This run uses the ASAP7 PDK with modified .lib files. The gates' delay, capacitance and power values were changed, so the results differ from those of the original ASAP7. The other PDK files (.lef, .gds, wire RC) are unchanged.

==> config.mk <==
export PLATFORM = asap7
export DESIGN_NAME = uart_tx_ctrl
export DESIGN_NICKNAME = d
export VERILOG_FILES = /design/src/rtl/uart_tx_ctrl.sv
export SDC_FILE = /design/constraint.sdc
export NUM_CORES = 1
export LEC_CHECK = 0
export ABC_AREA = 1
export BUFFER_PORTS_ARGS = -buffer_cell BUFx2_ASAP7_75t_R
export CORE_AREA = 1.5 1.5 13.7 23
export CORNER = TC
export CTS_CLUSTER_SIZE = 30
export DETAILED_ROUTE_END_ITERATION = 8
export DIE_AREA = 0 0 15.2 24.5
export GPL_ROUTABILITY_DRIVEN = 1
export SLEW_MARGIN = 20
export SYNTH_ARGS = -nofsm -noshare
export SYNTH_HDL_FRONTEND = slang
export SYNTH_SLANG_ARGS = --single-unit
export TC_NLDM_LIB_FILES = /design/modified/asap7sc7p5t_AO_RVT_TT_nldm_211120.lib /design/modified/asap7sc7p5t_INVBUF_RVT_TT_nldm_220122.lib /design/modified/asap7sc7p5t_OA_RVT_TT_nldm_211120.lib /design/modified/asap7sc7p5t_SIMPLE_RVT_TT_nldm_211120.lib /design/modified/asap7sc7p5t_SEQ_RVT_TT_nldm_220123.lib
==> constraint.sdc <==
# times in ps, capacitances in fF
create_clock -name clk -period 820 [get_ports clk]
set_input_delay 41 -clock clk [delete_from_list [all_inputs] [get_ports clk]]
set_output_delay 41 -clock clk [all_outputs]
set_load 1 [all_outputs]
==> src/rtl/uart_tx_ctrl.sv <==
// Transmit-side UART controller: a byte FIFO feeding a bit-serial transmitter
// through a start/busy handshake, with FIFO status, completion pulses and sticky errors.
module uart_tx_ctrl #(
    parameter int FIFO_AW = 4,
    parameter int ACK_TMO = 3
) (
    input  logic               clk,
    input  logic               rst_n,
    input  logic               uart_en,
    input  logic               wr_en,
    input  logic [7:0]         wr_data,
    input  logic               flush,
    input  logic               err_clr,
    input  logic               tx_busy,
    output logic [7:0]         tx_reg,
    output logic               tx_strt,
    output logic               fifo_full,
    output logic               fifo_empty,
    output logic [FIFO_AW:0]   fifo_level,
    output logic               ctrl_busy,
    output logic               tx_done,
    output logic               drain_irq,
    output logic               ovf_err,
    output logic               ack_err
);
    localparam int DEPTH = 1 << FIFO_AW;
    localparam int TW    = $clog2(ACK_TMO + 1);

    // Handshake: tx_strt is a one-cycle request carrying tx_reg; the transmitter
    // acknowledges by raising tx_busy and signals completion by dropping it.
    localparam logic [1:0] ST_IDLE      = 2'd0;
    localparam logic [1:0] ST_WAIT_ACK  = 2'd1;
    localparam logic [1:0] ST_WAIT_DONE = 2'd2;

    logic [7:0]         mem_q [DEPTH];
    logic [FIFO_AW-1:0] rd_ptr_q, rd_ptr_d, wr_ptr_q, wr_ptr_d;
    logic [FIFO_AW:0]   level_q, level_d;
    logic [1:0]         state_q, state_d;
    logic [TW-1:0]      tmo_q, tmo_d;
    logic [7:0]         tx_reg_q, tx_reg_d;
    logic               tx_strt_q, tx_strt_d;
    logic               tx_done_q, tx_done_d;
    logic               drain_q, drain_d;
    logic               ovf_err_q, ovf_err_d;
    logic               ack_err_q, ack_err_d;
    logic               full, empty, push, pop, ovf_ev, ack_ev;

    assign full  = (level_q == (FIFO_AW + 1)'(DEPTH));
    assign empty = (level_q == '0);

    always_comb begin
        state_d   = state_q;
        tmo_d     = tmo_q;
        rd_ptr_d  = rd_ptr_q;
        wr_ptr_d  = wr_ptr_q;
        level_d   = level_q;
        tx_reg_d  = tx_reg_q;
        tx_strt_d = 1'b0;
        tx_done_d = 1'b0;
        drain_d   = 1'b0;
        pop       = 1'b0;
        push      = 1'b0;
        ovf_ev    = 1'b0;
        ack_ev    = 1'b0;
        if (!uart_en) begin
            rd_ptr_d = '0;
            wr_ptr_d = '0;
            level_d  = '0;
            state_d  = ST_IDLE;
            tmo_d    = '0;
        end else begin
            case (state_q)
                ST_IDLE: begin
                    if (!empty) begin
                        pop       = 1'b1;
                        tx_reg_d  = mem_q[rd_ptr_q];
                        tx_strt_d = 1'b1;
                        tmo_d     = '0;
                        state_d   = ST_WAIT_ACK;
                    end
                end
                ST_WAIT_ACK: begin
                    if (tx_busy) begin
                        state_d = ST_WAIT_DONE;
                    end else if (tmo_q == TW'(ACK_TMO - 1)) begin
                        ack_ev  = 1'b1;
                        state_d = ST_IDLE;
                    end else begin
                        tmo_d = tmo_q + 1'b1;
                    end
                end
                ST_WAIT_DONE: begin
                    if (!tx_busy) begin
                        tx_done_d = 1'b1;
                        state_d   = ST_IDLE;
                    end
                end
                default: state_d = ST_IDLE;
            endcase
            // A pop in the same cycle frees the slot, so a write at full still lands.
            push   = wr_en && !flush && (!full || pop);
            ovf_ev = wr_en && !flush && full && !pop;
            if (flush) begin
                rd_ptr_d = '0;
                wr_ptr_d = '0;
                level_d  = '0;
            end else begin
                if (pop)  rd_ptr_d = rd_ptr_q + 1'b1;
                if (push) wr_ptr_d = wr_ptr_q + 1'b1;
                if (push && !pop)      level_d = level_q + 1'b1;
                else if (pop && !push) level_d = level_q - 1'b1;
            end
            drain_d = tx_done_d && (level_d == '0);
        end
        ovf_err_d = (ovf_err_q && !err_clr) || ovf_ev;
        ack_err_d = (ack_err_q && !err_clr) || ack_ev;
    end

    always_ff @(posedge clk) begin
        if (push) mem_q[wr_ptr_q] <= wr_data;
    end

    always_ff @(posedge clk or negedge rst_n) begin
        if (!rst_n) begin
            state_q   <= ST_IDLE;
            tmo_q     <= '0;
            rd_ptr_q  <= '0;
            wr_ptr_q  <= '0;
            level_q   <= '0;
            tx_reg_q  <= 8'h00;
            tx_strt_q <= 1'b0;
            tx_done_q <= 1'b0;
            drain_q   <= 1'b0;
            ovf_err_q <= 1'b0;
            ack_err_q <= 1'b0;
        end else begin
            state_q   <= state_d;
            tmo_q     <= tmo_d;
            rd_ptr_q  <= rd_ptr_d;
            wr_ptr_q  <= wr_ptr_d;
            level_q   <= level_d;
            tx_reg_q  <= tx_reg_d;
            tx_strt_q <= tx_strt_d;
            tx_done_q <= tx_done_d;
            drain_q   <= drain_d;
            ovf_err_q <= ovf_err_d;
            ack_err_q <= ack_err_d;
        end
    end

    assign tx_reg     = tx_reg_q;
    assign tx_strt    = tx_strt_q;
    assign fifo_full  = full;
    assign fifo_empty = empty;
    assign fifo_level = level_q;
    assign ctrl_busy  = (state_q != ST_IDLE) || !empty;
    assign tx_done    = tx_done_q;
    assign drain_irq  = drain_q;
    assign ovf_err    = ovf_err_q;
    assign ack_err    = ack_err_q;
endmodule
==> asap7_excerpts/config.mk <==
# Excerpt of asap7/config.mk
# A value set with ?= is a default, which the design's own settings replace.
export DONT_USE_CELLS          = *x1p*_ASAP7* *xp*_ASAP7*
export DONT_USE_CELLS          += SDF* ICG*
export MIN_ROUTING_LAYER       ?= M2
export MIN_CLK_ROUTING_LAYER   ?= M4
export MAX_ROUTING_LAYER       ?= M7
==> asap7_excerpts/tech.lef <==
# Excerpt of asap7/lef/asap7_tech_1x_201209.lef
LAYER M1
  TYPE ROUTING ;
  DIRECTION VERTICAL ;
  PITCH 0.036 ;
  WIDTH 0.018 ;
END M1
LAYER M2
  TYPE ROUTING ;
  DIRECTION HORIZONTAL ;
  WIDTH 0.018 ;
  PITCH 0.045 0.036 ;
END M2
LAYER M3
  TYPE ROUTING ;
  DIRECTION VERTICAL ;
  PITCH 0.036 ;
  WIDTH 0.018 ;
END M3
LAYER M4
  TYPE ROUTING ;
  DIRECTION HORIZONTAL ;
  PITCH 0.048 ;
  WIDTH 0.024 ;
END M4
LAYER M5
  TYPE ROUTING ;
  DIRECTION VERTICAL ;
  PITCH 0.048 ;
  WIDTH 0.024 ;
END M5
LAYER M6
  TYPE ROUTING ;
  DIRECTION HORIZONTAL ;
  PITCH 0.064 ;
  WIDTH 0.032 ;
END M6
LAYER M7
  TYPE ROUTING ;
  DIRECTION VERTICAL ;
  PITCH 0.064 ;
  WIDTH 0.032 ;
  TYPE ROUTING ;
  DIRECTION VERTICAL ;
END M7
# Excerpt of asap7/lef/asap7sc7p5t_28_R_1x_220121a.lef
SITE asap7sc7p5t
  CLASS CORE ;
  SIZE 0.054 BY 0.270 ;
END asap7sc7p5t
==> asap7_excerpts/setRC.tcl <==
# Excerpt of asap7/setRC.tcl
# Resistance in kohm and capacitance in fF, per um of wire. Final timing uses extracted values instead.
set_layer_rc -layer M2 -resistance 4.62311E-02 -capacitance 1.84542E-01
set_layer_rc -layer M3 -resistance 3.63251E-02 -capacitance 1.53955E-01
set_layer_rc -layer M4 -resistance 2.03083E-02 -capacitance 1.89434E-01
set_layer_rc -layer M5 -resistance 1.93005E-02 -capacitance 1.71593E-01
set_layer_rc -layer M6 -resistance 1.18619E-02 -capacitance 1.76146E-01
set_layer_rc -layer M7 -resistance 1.25311E-02 -capacitance 1.47030E-01
set_wire_rc -signal -resistance 3.23151E-02 -capacitance 1.73323E-01
set_wire_rc -clock -resistance 5.13971E-02 -capacitance 1.44549E-01
==> asap7_excerpts/modified/cells.lib <==
/* Modified .lib (not the original ASAP7 values) */
/* An excerpt, not the whole library; the values are the modified ones that the flow read. Cells:
   for some kinds of gate, the type with the most instances after synthesis of run 1. Some cells of
   the worst setup path after layout of run 1 are included. Some of that path's arcs have their
   delay table, with only the index points near the path's slews and loads. Of an arc's conditions,
   only those that set its delay on the path are kept. Further tables are examples, with their first
   few index points only. All files have the units and conditions of the first. Everything else is
   left out. */
/* /design/modified/asap7sc7p5t_AO_RVT_TT_nldm_211120.lib (modified) */
library (asap7sc7p5t_AO_RVT_TT_nldm_211120) {
  delay_model : table_lookup;
  capacitive_load_unit (1,ff);
  leakage_power_unit : "1pW";
  time_unit : "1ps";
  voltage_unit : "1V";
  nom_voltage : 0.7;
  lu_table_template (delay_template_7x7_x1) {
    variable_1 : input_net_transition;
    variable_2 : total_output_net_capacitance;
  }
  power_lut_template (power_template_7x7_x1) {
    variable_1 : input_transition_time;
    variable_2 : total_output_net_capacitance;
  }
  cell (AO21x1_ASAP7_75t_R) {
    area : 0.08748;
    leakage_power () {
      value : 190.493;
    }
    pin (Y) {
      direction : output;
      function : "(A1 * A2) + (B)";
      timing () {
        related_pin : "B";
        timing_sense : positive_unate;
        timing_type : combinational;
        when : "(!A1 * A2)";
        cell_fall (delay_template_7x7_x1) {
          index_1 ("5, 10, 20, 40, 80");
          index_2 ("0.72, 1.44");
          values ( \
            "18.3128, 20.9979", \
            "19.4114, 22.0967", \
            "21.6633, 24.3308", \
            "25.4687, 28.2261", \
            "30.9311, 33.8164" \
          );
        }
      }
      internal_power () {
        related_pin : "B";
        when : "(!A1 * !A2)";
        rise_power (power_template_7x7_x1) {
          index_1 ("5, 10");
          index_2 ("0.72, 1.44, 2.88");
          values ( \
            "0.0727718, 0.0756907, 0.0780804", \
            "0.0697766, 0.0725306, 0.0750082" \
          );
        }
      }
    }
    pin (A1) {
      direction : input;
      capacitance : 0.478181;
    }
    pin (A2) {
      direction : input;
      capacitance : 0.490217;
    }
    pin (B) {
      direction : input;
      capacitance : 0.490834;
    }
  }
}
/* /design/modified/asap7sc7p5t_INVBUF_RVT_TT_nldm_220122.lib (modified) */
library (asap7sc7p5t_INVBUF_RVT_TT_nldm_211120) {
  lu_table_template (delay_template_7x7_x1) {
    variable_1 : input_net_transition;
    variable_2 : total_output_net_capacitance;
  }
  cell (BUFx2_ASAP7_75t_R) {
    area : 0.0729;
    leakage_power () {
      value : 178.718;
    }
    pin (Y) {
      direction : output;
      function : "A";
    }
    pin (A) {
      direction : input;
      capacitance : 0.486194;
    }
  }
  cell (BUFx3_ASAP7_75t_R) {
    area : 0.08748;
    pin (Y) {
      direction : output;
      function : "A";
      timing () {
        related_pin : "A";
        timing_sense : positive_unate;
        timing_type : combinational;
        cell_rise (delay_template_7x7_x1) {
          index_1 ("10, 20");
          index_2 ("23.04, 46.08");
          values ( \
            "48.3771, 79.8324", \
            "51.6321, 83.0908" \
          );
        }
        cell_fall (delay_template_7x7_x1) {
          index_1 ("80, 160");
          index_2 ("23.04, 46.08, 92.16");
          values ( \
            "64.8993, 90.6628, 142.119", \
            "78.1575, 103.957, 155.474" \
          );
        }
      }
    }
    pin (A) {
      direction : input;
      capacitance : 0.572927;
    }
  }
  cell (INVx1_ASAP7_75t_R) {
    area : 0.04374;
    leakage_power () {
      value : 54.7399;
    }
    pin (Y) {
      direction : output;
      function : "!A";
    }
    pin (A) {
      direction : input;
      capacitance : 0.719116;
    }
  }
  cell (INVx2_ASAP7_75t_R) {
    area : 0.05832;
    pin (Y) {
      direction : output;
      function : "!A";
      timing () {
        related_pin : "A";
        timing_sense : negative_unate;
        timing_type : combinational;
        cell_fall (delay_template_7x7_x1) {
          index_1 ("80, 160, 320");
          index_2 ("11.52, 23.04");
          values ( \
            "60.801, 88.2735", \
            "81.6234, 119.223", \
            "109.909, 161.365" \
          );
        }
      }
    }
    pin (A) {
      direction : input;
      capacitance : 1.38366;
    }
  }
}
/* /design/modified/asap7sc7p5t_OA_RVT_TT_nldm_211120.lib (modified) */
library (asap7sc7p5t_OA_RVT_TT_nldm_211120) {
  lu_table_template (delay_template_7x7_x1) {
    variable_1 : input_net_transition;
    variable_2 : total_output_net_capacitance;
  }
  power_lut_template (power_template_7x7_x1) {
    variable_1 : input_transition_time;
    variable_2 : total_output_net_capacitance;
  }
  cell (OAI21x1_ASAP7_75t_R) {
    area : 0.11664;
    leakage_power () {
      value : 254.955;
    }
    pin (Y) {
      direction : output;
      function : "(!A1 * !A2) + (!B)";
      timing () {
        related_pin : "A1";
        timing_sense : negative_unate;
        timing_type : combinational;
        cell_rise (delay_template_7x7_x1) {
          index_1 ("5, 10");
          index_2 ("0.72, 1.44, 2.88");
          values ( \
            "15.4974, 19.7721, 28.2558", \
            "17.7729, 22.0905, 30.6278" \
          );
        }
      }
      internal_power () {
        related_pin : "B";
        when : "(!A1 * A2)";
        rise_power (power_template_7x7_x1) {
          index_1 ("5, 10, 20");
          index_2 ("0.72, 1.44");
          values ( \
            "0.234611, 0.237131", \
            "0.227777, 0.232341", \
            "0.224808, 0.226141" \
          );
        }
      }
    }
    pin (A1) {
      direction : input;
      capacitance : 0.990036;
    }
    pin (A2) {
      direction : input;
      capacitance : 0.847722;
    }
    pin (B) {
      direction : input;
      capacitance : 1.11311;
    }
  }
}
/* /design/modified/asap7sc7p5t_SIMPLE_RVT_TT_nldm_211120.lib (modified) */
library (asap7sc7p5t_SIMPLE_RVT_TT_nldm_211120) {
  lu_table_template (delay_template_7x7_x1) {
    variable_1 : input_net_transition;
    variable_2 : total_output_net_capacitance;
  }
  cell (AND3x1_ASAP7_75t_R) {
    area : 0.08748;
    leakage_power () {
      value : 158.193;
    }
    pin (Y) {
      direction : output;
      function : "(A * B * C)";
      timing () {
        related_pin : "A";
        timing_sense : positive_unate;
        timing_type : combinational;
        cell_rise (delay_template_7x7_x1) {
          index_1 ("5, 10, 20");
          index_2 ("0.72, 1.44, 2.88");
          values ( \
            "35.7022, 41.8675, 52.4113", \
            "37.8144, 44.0568, 54.4795", \
            "42.4861, 48.5491, 59.0745" \
          );
        }
      }
    }
    pin (A) {
      direction : input;
      capacitance : 0.518984;
    }
    pin (B) {
      direction : input;
      capacitance : 0.486653;
    }
    pin (C) {
      direction : input;
      capacitance : 0.486015;
    }
  }
  cell (NAND2x1_ASAP7_75t_R) {
    area : 0.08748;
    leakage_power () {
      value : 138.678;
    }
    pin (Y) {
      direction : output;
      function : "(!A) + (!B)";
      timing () {
        related_pin : "A";
        timing_sense : negative_unate;
        timing_type : combinational;
        cell_rise (delay_template_7x7_x1) {
          index_1 ("5, 10, 20");
          index_2 ("0.72, 1.44, 2.88");
          values ( \
            "10.4809, 13.4747, 19.314", \
            "12.2134, 15.3055, 21.1254", \
            "15.9082, 18.942, 24.834" \
          );
        }
      }
    }
    pin (A) {
      direction : input;
      capacitance : 1.16842;
    }
    pin (B) {
      direction : input;
      capacitance : 1.16859;
    }
  }
  cell (NOR2x1_ASAP7_75t_R) {
    area : 0.08748;
    leakage_power () {
      value : 128.839;
    }
    pin (Y) {
      direction : output;
      function : "(!A * !B)";
      timing () {
        related_pin : "A";
        timing_sense : negative_unate;
        timing_type : combinational;
        cell_rise (delay_template_7x7_x1) {
          index_1 ("5, 10, 20");
          index_2 ("0.72, 1.44");
          values ( \
            "12.4398, 16.2004", \
            "14.4552, 18.2454", \
            "17.655, 21.8725" \
          );
        }
      }
    }
    pin (A) {
      direction : input;
      capacitance : 1.02139;
    }
    pin (B) {
      direction : input;
      capacitance : 1.03752;
    }
  }
  cell (OR3x1_ASAP7_75t_R) {
    area : 0.08748;
    leakage_power () {
      value : 99.7744;
    }
    pin (Y) {
      direction : output;
      function : "(A) + (B) + (C)";
      timing () {
        related_pin : "A";
        timing_sense : positive_unate;
        timing_type : combinational;
        cell_rise (delay_template_7x7_x1) {
          index_1 ("5, 10, 20");
          index_2 ("0.72, 1.44");
          values ( \
            "20.0901, 24.7111", \
            "22.6204, 27.2327", \
            "26.9617, 31.5851" \
          );
        }
      }
    }
    pin (A) {
      direction : input;
      capacitance : 0.573764;
    }
    pin (B) {
      direction : input;
      capacitance : 0.53647;
    }
    pin (C) {
      direction : input;
      capacitance : 0.536748;
    }
  }
  cell (TIEHIx1_ASAP7_75t_R) {
    area : 0.04374;
    leakage_power () {
      value : 1.79751;
    }
    pin (H) {
      direction : output;
      function : "1";
    }
  }
  cell (XOR2x2_ASAP7_75t_R) {
    area : 0.16038;
    leakage_power () {
      value : 358.942;
    }
    pin (Y) {
      direction : output;
      function : "(A * !B) + (!A * B)";
      timing () {
        related_pin : "A";
        timing_sense : positive_unate;
        timing_type : combinational;
        when : "!B";
        cell_rise (delay_template_7x7_x1) {
          index_1 ("5, 10, 20");
          index_2 ("1.44, 2.88, 5.76");
          values ( \
            "22.1734, 25.9339, 32.3788", \
            "23.3346, 27.0925, 33.5373", \
            "25.4876, 29.2281, 35.6504" \
          );
        }
      }
    }
    pin (A) {
      direction : input;
      capacitance : 1.12342;
    }
    pin (B) {
      direction : input;
      capacitance : 1.18588;
    }
  }
}
/* /design/modified/asap7sc7p5t_SEQ_RVT_TT_nldm_220123.lib (modified) */
library (asap7sc7p5t_SEQ_RVT_TT_nldm_220123) {
  lu_table_template (delay_template_7x7) {
    variable_1 : input_net_transition;
    variable_2 : total_output_net_capacitance;
  }
  power_lut_template (passive_power_template_7x1) {
    variable_1 : input_transition_time;
  }
  cell (DFFASRHQNx1_ASAP7_75t_R) {
    area : 0.37908;
    pin (QN) {
      direction : output;
      function : "IQN";
      timing () {
        related_pin : "CLK";
        timing_sense : non_unate;
        timing_type : rising_edge;
        cell_rise (delay_template_7x7) {
          index_1 ("10, 20");
          index_2 ("0.72, 1.44");
          values ( \
            "50.8903, 55.8678", \
            "54.1115, 59.1056" \
          );
        }
      }
    }
    pin (CLK) {
      direction : input;
      capacitance : 0.425867;
    }
    pin (D) {
      direction : input;
      capacitance : 0.516745;
    }
    pin (RESETN) {
      direction : input;
      capacitance : 0.680607;
    }
    pin (SETN) {
      direction : input;
      capacitance : 0.993094;
    }
    ff (IQN,IQNN) {
      clear : "!SETN";
      clocked_on : "CLK";
      next_state : "!D";
      preset : "!RESETN";
    }
  }
  cell (DFFHQNx1_ASAP7_75t_R) {
    area : 0.2916;
    leakage_power () {
      value : 379.066;
    }
    pin (QN) {
      direction : output;
      function : "IQN";
    }
    pin (CLK) {
      direction : input;
      capacitance : 0.436757;
      internal_power () {
        when : "(!D * !QN)";
        fall_power (passive_power_template_7x1) {
          index_1 ("5, 10, 20");
          values ( \
            "0.545145, 0.541885, 0.536281" \
          );
        }
      }
    }
    pin (D) {
      direction : input;
      capacitance : 0.514116;
    }
    ff (IQN,IQNN) {
      clocked_on : "CLK";
      next_state : "!D";
    }
  }
}
# results with the modified .lib
# == The excerpt's cells in the synthesized netlist of run 1 ==
# synth_cell_usage
lib_cell,n,total_area_um2
AO21x1,288,25.194
OAI21x1,134,15.630
DFFHQNx1,128,37.325
INVx1,54,2.362
BUFx2,48,3.499
DFFASRHQNx1,30,11.372
NAND2x1,23,2.012
NOR2x1,23,2.012
XOR2x2,6,0.962
AND3x1,6,0.525
OR3x1,3,0.262
INVx2,2,0.117
BUFx3,1,0.087
TIEHIx1,1,0.044
types not in the excerpt (14),107,13.618
total,854,115.022

# == Slew, load and delay along the final worst setup path of run 1 ==
# With extracted wires. A load is pins plus wire; the timer also models wire resistance, so a delay can differ from the table's value at that load.
# layout_launch
path_kind,register to register
launch_clk_at_ps,75.7
# layout_arcs
lib_cell,arc,edges,input_wire_delay_ps,input_slew_ps,fanout,load_cap_fF,cell_delay_ps
DFFASRHQNx1,CLK -> QN,rise -> rise,0.0,12.1,1,0.79,52.1
BUFx3,A -> Y,rise -> rise,0.1,18.6,63,45.58,71.6
INVx2,A -> Y,rise -> fall,22.0,169.6,31,21.97,116.1
BUFx3,A -> Y,fall -> fall,1.2,158.9,32,24.56,74.3
AO21x1,B -> Y,fall -> fall,6.9,73.9,1,0.55,29.4
AO21x1,B -> Y,fall -> fall,0.0,9.6,1,0.52,18.6
AO21x1,A1 -> Y,fall -> fall,0.0,8.8,1,0.73,18.3
AO21x1,A1 -> Y,fall -> fall,0.1,10.8,1,1.66,22.1
AOI21x1,A2 -> Y,fall -> rise,0.3,16.2,1,0.92,12.3
AO21x1,B -> Y,rise -> rise,0.1,31.6,1,0.59,17.9
# layout_capture
arrival_ps,539.0
required_time_ps,880.0
slack_ps,341.0

# results with the modified .lib
==> key figures, run 1 <==
Outcome
  • Status: complete, no violations

Timing
  • Final hold viol count: 0
  • Slew @ Worst Pin: 244.5 ps
  • FMAX: 2088 MHz
  • Slew Viols, Final: 0
  • Fin Setup TNS: 0 ps
  • Fin crit share: 58.42%
  • Final Skew: 7.293 ps
  • Unrepaired setup endpoints after global routing: false
  • Count of final setup violators: 0
  • Final worst path period need: 479.0 ps
  • Slew HR: 23.59%

Synth
  • Synth Warn #: 1
  • Area share of the largest cell type after synthesis: 32.45%
  • Top cells by area, synth: DFFHQNx1, AO21x1, OAI21x1
  • Area leader, netlist: DFFHQNx1
  • Primary FF master, synth: DFFHQNx1
  • Mapped Cells: 854
  • Syn_area_per_cell: 0.1347 sq um
  • Synth unique cells: 28
  • Post-synth ARST share: 18.99%
  • #FFs+latches synth: 158
  • Sequential area share after synthesis: 42.34%
  • Mapped cell area: 115.0 sq um

Floorplanning
  • Die Ht: 24.50 um
  • Die Footprint: 372.4 sq um
  • Core area: 259.2 sq um
  • Initial Utilization: 44.38%
  • DIE WIDTH: 15.20 um
  • I/O pin count: 36
  • Row count: 79

GRT
  • Global-route usage over all layers: 8.426%
  • First-pass GRT wire length: 3.881 mm
  • Largest net degree at the start of global routing: 64
  • Global route total overflow: 0
  • Vias in the first global route: 7094

Place
  • Hpwl dp: 1.731 mm
  • Port Buffers: 35
  • Placed instance count: 1025
  • GP Congestion: 0.5872

Power and ir drop
  • Maximum vdd drop: 1.850 mV
  • Pwr dens: 4762 nW/um^2
  • Lkg Pwr: 180.8 nW

Route
  • Drt initial violations: 196
  • Post-route ant nets: 0
  • TritonRoute pass-1 iters: 4
  • Via-per-instance ratio: 7.199
  • Via count: 7725
  • Post-Route WL: 2.519 mm
  • DRC: 0
  • DR WL/cell: 2.348 um

Critical path
  • Worst EP arrival: 539 ps
  • Critical Setup Path Class: flip-flop to flip-flop
  • Worst Path Required: 880 ps
  • Worst reg-to-reg setup slack: 341 ps
  • CP peak stage delay: 116 ps
  • CP Launch Type: flip-flop
  • CP Capture Type: flip-flop
  • Worst-path fanout max: 63
  • Cell mode on critical path: AO21x1
  • Sequence of cells on the critical path: BUFx3 -> INVx2 -> BUFx3 -> AO21x1 -> AO21x1 -> AO21x1 -> AO21x1 -> AOI21x1 -> AO21x1
  • Slowest cell on crit path: INVx2

Layout
  • Utilization after layout: 49.32%
  • Area of all sequential standard cells: 48.70 sq um
  • Finished Layout Cells: 1073
  • Area Growth Syn to Fin: 11.12%
  • Max reg flops: 128
  • Nets: 917
  • Filler instances: 1384
  • Multi-input gate area: 57.96 sq um
  • Share of layout cells above drive strength 1: 17.60%
  • Diode count: 0

Clock network
  • Sink Count: 158
  • CTS tree: built
  • Worst skew pair latency: 79 ps
  • Clk buf depth: 2
  • CTS resizes: 0
  • CTS Buf Count: 17
  • Clock transition at the registers of the reported paths: 12 ps
  • H-tree depth: 4
  • Setup Buffers After CTS: 0
  • Hold buffer count at cts: 6
  • Root Buffer: BUFx8

Job
  • Max cap viols: 0

Worst hold path
  • Worst hold path class: input port to flip-flop
==> per-layer routing <==
layer | global-route usage, % | wire length, um | share of wire (%) | vias to the layer above
M4 | 2.067 | 131 | 5.2 | 29
M6 | 0 | 0 | 0 | 0
M3 | 20.08 | 1455 | 58 | 281
M7 | 0 | 0 | 0 | -
M1 | - | - | - | 3023
M2 | 16.56 | 895 | 36 | 4392
M5 | 1.671 | 36 | 1.4 | 0
==> report_power, final <==
part / switching [mW] / internal, mW
clock: 0.0906 / 0.173
sequential: 0.00833 / 0.228
combinational: 0.0682 / 0.0403
==> placed cells by master (no fill, tap or decap), drive strengths merged, types with 2 or more instances in the layout <==
master and n:
OA21 3, NOR2 28, AND3 6, AOI21 25
OR2 2, INV 61, DFFASRHQN 30, XOR2 6
OR3 3, OAI21 134, NOR3 3, AOI211 3
BUF 92, DFFHQN 128, AOI22 3, AO21 313
TIEHI 30, NAND2 42, AO32 2
==> stage by stage <==
stage                     hold slack (ps)  area, sq um  power [mW]  worst slack, ps
after CTS                           3.099        126.4      0.6099            361.1
after global routing                5.267        127.8      0.6264            338.3
after detailed placement            60.47        118.9      0.3487            361.1
after global placement              59.94        118.7      0.3479            359.4
final                               8.131        127.8      0.6086            341.0
after floorplan                     20.68        116.3      0.3270            468.3
==> area by class of cell <==
cell class              instances  share of cell area (%)
clock inverters                 4                  0.2053
clock buffers                  28                   5.248
well taps                     158                   3.605
inverters                      57                   2.008
tie cells                      30                   1.027
repair buffers                 64                   4.460
flip-flops and latches        158                   38.10
multi-input cells             574                   45.35
==> worst max-delay path, delay by kind of cell (launching register included) <==
family | cells | cell delay [ps]
buffers and inverters | 3 | 262
flip-flops | 1 | 52
AO/OA/AOI/OAI | 6 | 119
==> Yosys cell counts (2+ instances only) <==
library cell,instances
NAND2x2,19
AOI21x1,25
OA21x2,3
AO21x1,288
OR2x2,2
AOI211x1,3
NOR3x1,2
AO32x1,2
AO21x2,25
DFFASRHQNx1,30
DFFHQNx1,128
OAI21x1,134
BUFx2,48
INVx2,2
BUFx6f,15
OR3x1,3
AND3x1,6
NOR2x1,23
INVx1,54
NOR2x2,5
NAND2x1,23
AOI22x1,3
XOR2x2,6
==> cell families (layout without fill, tap and decap cells) <==
family / count (synthesis) / in the layout / share of synthesized area [%]
other cells: 1 / 30 / 0.03803
compound gates: 483 / 483 / 41.55
xor+xnor: 6 / 6 / 0.8366
flops: 158 / 158 / 42.34
buf+inv: 121 / 153 / 7.238
simple gates: 85 / 85 / 7.998
==> path summary, 6_finish.rpt <==
| kind | start | endpoint | cells past startpoint |
|---|---|---|---|
| max | rd_ptr_q[0] | tx_reg[2] | 9 |
| min | tx_busy | state_q[1] | 3 |
| max reg2reg | rd_ptr_q[0] | tx_reg[2] | 9 |
| min reg2reg | mem_q[4][4] | mem_q[4][4] | 2 |
| max in group asynchronous | rst_n | wr_ptr_q[2] | 4 |
| min in group asynchronous | rst_n | wr_ptr_q[3] | 3 |
(Power assumes the default switching activity.)
==> run 2: changes to the inputs <==
ABC_AREA = 0   (was 1)
CORE_AREA = 1.5 1.5 13.6 22.8   (was 1.5 1.5 13.7 23)
DIE_AREA = 0 0 15.1 24.3   (was 0 0 15.2 24.5)
clock period = 460 ps   (was 820 ps; I/O delays follow)
# results with the modified .lib
==> run 2 against run 1 <==
Against the previous run: non-clock buffer count increased by 21; hold slack lost 3.5 ps; largest power group is now registers; via count shrank 1.7%; design area decreased by 2.4%; clock power rose by 33%; area after synthesis decreased by 1.9%; critical path type unchanged.
==> key figures, run 2 <==
Worst hold path
  • Min-Delay Endpoint: mem_q[2][6]
  • Worst Hold Path Cells: 3
  • Min-delay src: wr_data[6]
  • Worst hold path class: input port to flip-flop

Synth
  • Post-synth top cells: DFFHQNx1, AO21x1, NAND2x1
  • Count leader, synth: DFFHQNx1
  • Primary FF master, synth: DFFHQNx1
  • Area share of the largest cell type after synthesis: 33.09%
  • Sequential area share after synthesis: 43.17%
  • Mapped cell area: 112.8 sq um
  • Synth Warn #: 1
  • Post-synth ARST share: 18.99%
  • Area leader, netlist: DFFHQNx1
  • #FFs+latches synth: 158
  • Synth unique cells: 36
  • Syn_area_per_cell: 0.1299 sq um
  • Mapped Cells: 868
  • Top cells by area, synth: DFFHQNx1, DFFASRHQNx1, AO21x1

Critical path
  • RR Endpoint: tx_reg[6]
  • Cell family with most CP delay: compound AO/OA/AOI/OAI gates
  • Slowest cell on crit path: OA211x2
  • Worst reg-to-reg setup slack: 23 ps
  • CP Launch Type: flip-flop
  • Critical Setup Path Class: flip-flop to flip-flop
  • Reg-to-Reg Start: rd_ptr_q[0]
  • CP peak stage delay: 91 ps
  • FF-to-FF path depth: 6
  • Worst EP arrival: 514 ps
  • Worst-path fanout max: 62
  • Worst Path Required: 537 ps
  • CP Capture Type: flip-flop
  • Worst path bufs/invs: 1
  • Sequence of cells on the critical path: BUFx6f -> OA211x2 -> OR3x1 -> OA211x2 -> OR3x1 -> OA21x2

Power and ir drop
  • Lkg Pwr: 185.0 nW
  • Psw: 0.2750 mW
  • Clock share of power: 35.7%
  • Internal Dissipation: 0.7075 mW
  • Sequential share of power: 42.8%
  • Switching Share: 27.99%
  • Power, Total: 0.9827 mW
  • Maximum vdd drop: 3.288 mV
  • Pwr dens: 7879 nW/um^2
  • Combinational group share of total power: 21.4%

Clock network
  • Clock transition at the registers of the reported paths: 15 ps
  • CTS tree: built
  • Setup Buffers After CTS: 0
  • Root Buffer: BUFx4
  • Worst skew pair latency: 86 ps
  • CTS resizes: 0
  • Sink Count: 158
  • H-tree depth: 4
  • CTS Buf Count: 17
  • Hold buffer count at cts: 23
  • Clk buf depth: 2

Floorplanning
  • Die Ht: 24.30 um
  • Initial Utilization: 44.48%
  • Row count: 78
  • Die Footprint: 366.9 sq um
  • Core area: 253.6 sq um
  • I/O pin count: 36
  • DIE WIDTH: 15.10 um

GRT
  • Global-route usage over all layers: 8.281%
  • Largest net degree at the start of global routing: 63
  • First-pass GRT wire length: 3.766 mm
  • Global route total overflow: 0
  • Vias in the first global route: 6993

Place
  • Hpwl dp: 1.669 mm
  • Port Buffers: 35
  • GP Congestion: 0.5437
  • Post-DP Area: 118.1 sq um
  • Dpl ws: 30.89 ps

Job
  • Max cap viols: 0

Timing
  • Slew Viols, Final: 0
  • WHS: 4.633 ps
  • Slew HR: 52.52%
  • Final Skew: 5.043 ps
  • Fin Setup TNS: 0 ps
  • Final worst path period need: 436.6 ps
  • Unrepaired setup endpoints after global routing: false
  • Count of final setup violators: 0
  • Final hold viol count: 0
  • Slew @ Worst Pin: 151.9 ps
  • Fin worst setup slack: 23.43 ps
  • Fin crit share: 94.91%
  • FMAX: 2291 MHz

Layout
  • Max reg flops: 128
  • Area Growth Syn to Fin: 10.57%
  • Nets: 949
  • Most frequent cells in the layout: DFFHQNx1, AO21x1, NAND2x1, INVx1, NOR2x1
  • Filler instances: 1372
  • Final instance area: 124.7 sq um
  • Most common cell after layout, fill and taps aside: DFFHQNx1
  • Share of layout cells above drive strength 1: 31.61%
  • Diode count: 0

Route
  • Wire length on M2: 912 um
  • Post-Route WL: 2.439 mm
  • Via-per-instance ratio: 6.888
  • DR WL/cell: 2.213 um
  • Drt initial violations: 144
  • Via count: 7591
  • DRC: 0
  • DR WL M3: 1.348 mm
  • M4 wire length: 147 um
  • Highest routed layer: M5
  • Post-route ant nets: 0
  • TritonRoute pass-1 iters: 3

Outcome
  • Status: complete, no violations
run 2: cell types whose count changed after synthesis, sizes merged, moves of 5 or more:
cell   change
OA21      +63
OR3       +32
AO21     -196
OA211     +66
NOR2      +44
XNOR2      +5
AOI21     -21
OAI21    -112
AND4       +8
AND2      +29
NAND2     +53
AND3      +12
INV       +26
run 2: layer usage:
layer | vias to the layer above | track usage, %
M1 | 3012 | -
M3 | 280 | 18.99
M6 | 0 | 0
M4 | 25 | 2.438
M5 | 0 | 1.706
M7 | - | 0
M2 | 4274 | 16.70
run 2: layout make-up:
class / instances / area, sq um / area share (%)
Timing Repair Buffer: 85 / 6.823 / 5.471
Clock buffer: 26 / 4.636 / 3.718
Inverter: 83 / 3.718 / 2.981
Multi-Input combinational cell: 559 / 54.66 / 43.83
Clock inverter: 5 / 0.3208 / 0.2572
Sequential cell: 158 / 48.70 / 39.05
Tap cell: 156 / 4.549 / 3.647
Tie cell: 30 / 1.312 / 1.052
run 2: worst max-delay path by stage:
stage	from	end	slack, ps	cells past startpoint
2_1_floorplan	fifo_level[3]	mem_q[15][3]	51	9
4_1_cts	fifo_level[2]	mem_q[12][4]	25	7
5_1_grt	fifo_level[2]	mem_q[12][7]	10	7
6_report	rd_ptr_q[0]	tx_reg[6]	23	6
3_3_place_gp	fifo_level[2]	mem_q[12][0]	37	7
3_5_place_dp	fifo_level[2]	mem_q[12][4]	31	7
run 2: metrics by stage:
step	cells	utilization, %
6_report	1102	49.18
5_1_grt	1102	49.18
4_1_cts	1102	49.18
3_5_place_dp	1048	46.56
3_3_place_gp	1048	46.56
2_1_floorplan	897	-
run 2: cell families (layout without fill, tap and decap cells):
kind of cell | Yosys count | count (layout) | share of synthesized area [%]
compound gates | 278 | 278 | 24.91
xor+xnor | 7 | 7 | 0.9953
buf+inv | 150 | 199 | 8.325
flops | 158 | 158 | 43.17
other cells | 1 | 30 | 0.03878
simple gates | 274 | 274 | 22.56
run 2: power groups by stage:
| stage | logic (mW) | clock network, mW | registers [mW] |
|---|---|---|---|
| 6_report | 0.211 | 0.351 | 0.421 |
| 4_1_cts | 0.214 | 0.356 | 0.421 |
| 3_3_place_gp | 0.209 | 0 | 0.432 |
| 3_5_place_dp | 0.210 | 0 | 0.432 |
| 2_1_floorplan | 0.168 | 0 | 0.427 |
| 5_1_grt | 0.223 | 0.369 | 0.422 |
run 2: tightest hold or removal path, stage by stage:
cell    delay, ps
BUFx2          15
BUFx2          37
AO21x1         27
==> run 3: changes to the inputs <==
ABC_AREA = 1   (was 0)
CORE_AREA = 1.5 1.5 13.7 23   (was 1.5 1.5 13.6 22.8)
DIE_AREA = 0 0 15.2 24.5   (was 0 0 15.1 24.3)
# results with the modified .lib
==> run 3 against run 2 <==
Against the previous run: fmax up 6.4%; combinational power down 6%; cell count down 0.91%; count of clock-buffer cells in the layout down 3; setup slack better by 26 ps; first-iteration DRC count up 26%; flip-flop and latch count unchanged; routed wire length up 11%; utilization up 0.82 points; hold slack worse by 0.46 ps; clock power up 30%; critical path depth up 2; critical path type unchanged; largest cell class unchanged.
==> key figures, run 3 (synthesis gave the netlist of run 1 again) <==
Critical path
  • Worst-path fanout max: 24
  • CP Launch Type: flip-flop
  • Sequence of cells on the critical path: NAND2x2 -> NOR3x2 -> AOI21x1 -> NAND2x2 -> NOR2x2 -> BUFx3 -> AO21x1 -> OAI21x1
  • CP Capture Type: flip-flop
  • Cell mode on critical path: NAND2x2
  • Worst Path Required: 526 ps
  • Slowest cell on crit path: DFFASRHQNx1
  • CP peak stage delay: 79 ps
  • Worst EP arrival: 476 ps
  • Critical Setup Path Class: flip-flop to flip-flop
  • Worst reg-to-reg setup slack: 50 ps

GRT
  • Largest net degree at the start of global routing: 63
  • Global route total overflow: 0
  • Vias in the first global route: 7416
  • First-pass GRT wire length: 4.121 mm
  • Global-route usage over all layers: 9.053%

Clock network
  • CTS tree: built
  • H-tree depth: 4
  • Worst skew pair latency: 84 ps
  • Root Buffer: BUFx8
  • Clock transition at the registers of the reported paths: 12 ps
  • CTS resizes: 0
  • Sink Count: 158
  • CTS Buf Count: 17
  • Clk buf depth: 2

Floorplanning
  • Row count: 79
  • Initial Utilization: 44.38%
  • Die Ht: 24.50 um
  • Core area: 259.2 sq um
  • DIE WIDTH: 15.20 um
  • Die Footprint: 372.4 sq um
  • I/O pin count: 36

Timing
  • WHS: 4.176 ps
  • Fin Setup TNS: 0 ps
  • Slew @ Worst Pin: 209.9 ps
  • Fin worst setup slack: 49.79 ps
  • Unrepaired setup endpoints after global routing: false
  • Final Skew: 12.63 ps
  • Final hold viol count: 0
  • Final worst path period need: 410.2 ps
  • Count of final setup violators: 0
  • FMAX: 2438 MHz
  • Slew HR: 34.41%
  • Slew Viols, Final: 0
  • Fin crit share: 89.18%

Route
  • Post-route ant nets: 0
  • DRC: 0
  • Via-per-instance ratio: 7.288
  • Wire length on M2: 932 um
  • Post-Route WL: 2.709 mm
  • DR WL M3: 1.578 mm
  • M4 wire length: 164 um
  • Drt initial violations: 182
  • TritonRoute pass-1 iters: 4
  • Via count: 7958
  • DR WL/cell: 2.481 um
  • Highest routed layer: M5

Layout
  • Diode count: 0
  • Share of layout cells above drive strength 1: 19.27%
  • Area Growth Syn to Fin: 12.66%
  • Max reg flops: 128
  • Most frequent cells in the layout: AO21x1, OAI21x1, DFFHQNx1, INVx1, BUFx2
  • Most common cell after layout, fill and taps aside: AO21x1
  • Nets: 939
  • Finished Layout Cells: 1092

Power and ir drop
  • Maximum vdd drop: 3.497 mV
  • Lkg Pwr: 185.1 nW
  • Pwr dens: 8319 nW/um^2
  • Power, Total: 1.078 mW

Place
  • Port Buffers: 35
  • Dpl ws: 59.72 ps
  • Hpwl dp: 1.885 mm
  • GP Congestion: 0.5773
  • Placed instance count: 1042

Outcome
  • Status: complete, no violations

Job
  • Max cap viols: 0

Worst hold path
  • Worst hold path class: input port to flip-flop
## run 3: layer usage
layer | vias up | track usage [%]
M4 | 30 | 2.280
M1 | 3064 | -
M7 | - | 0
M5 | 0 | 1.834
M6 | 0 | 0
M2 | 4540 | 17.28
M3 | 324 | 21.92
## run 3: layout make-up
| class | instances | area [sq um] |
|---|---|---|
| clock buffers | 23 | 6.284 |
| inverters | 57 | 2.566 |
| repair buffers | 86 | 7.786 |
| multi-input cells | 574 | 57.96 |
| well taps | 158 | 4.607 |
| tie cells | 30 | 1.312 |
| flip-flops and latches | 158 | 48.70 |
| clock inverters | 6 | 0.3791 |
| fillers | 1387 | 129.6 |
## run 3: where the power goes
group          total (mW)  switching (mW)  leakage [nW]  internal, mW
registers           0.422          0.0153          52.8         0.407
clock network       0.457           0.162          13.2         0.295
logic               0.199           0.123           119        0.0751
total                1.08           0.301           185         0.777
## run 3: final timing paths
check / from / to / cells past startpoint
max: fifo_level[0] / mem_q[1][2] / 8
min: flush / drain_irq / 4
max reg2reg: fifo_level[0] / mem_q[1][2] / 8
min reg2reg: mem_q[6][5] / mem_q[6][5] / 2
max in group asynchronous: rst_n / tx_reg[1] / 4
min in group asynchronous: rst_n / drain_irq / 4
## run 3: worst max-delay path, delay by kind of cell (launching register included)
family | cells | cell delay [ps]
AND/OR/NAND/NOR | 4 | 165
flip-flops | 1 | 79
AO/OA/AOI/OAI | 3 | 85
buffers and inverters | 1 | 58
## run 3: what timing repair did
item / in CTS / in global routing
setup buffers: 0 / 0
hold buffers: 13 / 2
hold endpoints to repair: 44 / 5
## run 3: metrics by stage
stage	utilization [%]	instance area, sq um
2_1_floorplan	-	116.3
3_3_place_gp	46.28	119.9
3_5_place_dp	46.67	121.0
4_1_cts	49.61	128.6
5_1_grt	50.00	129.6
6_report	50.00	129.6
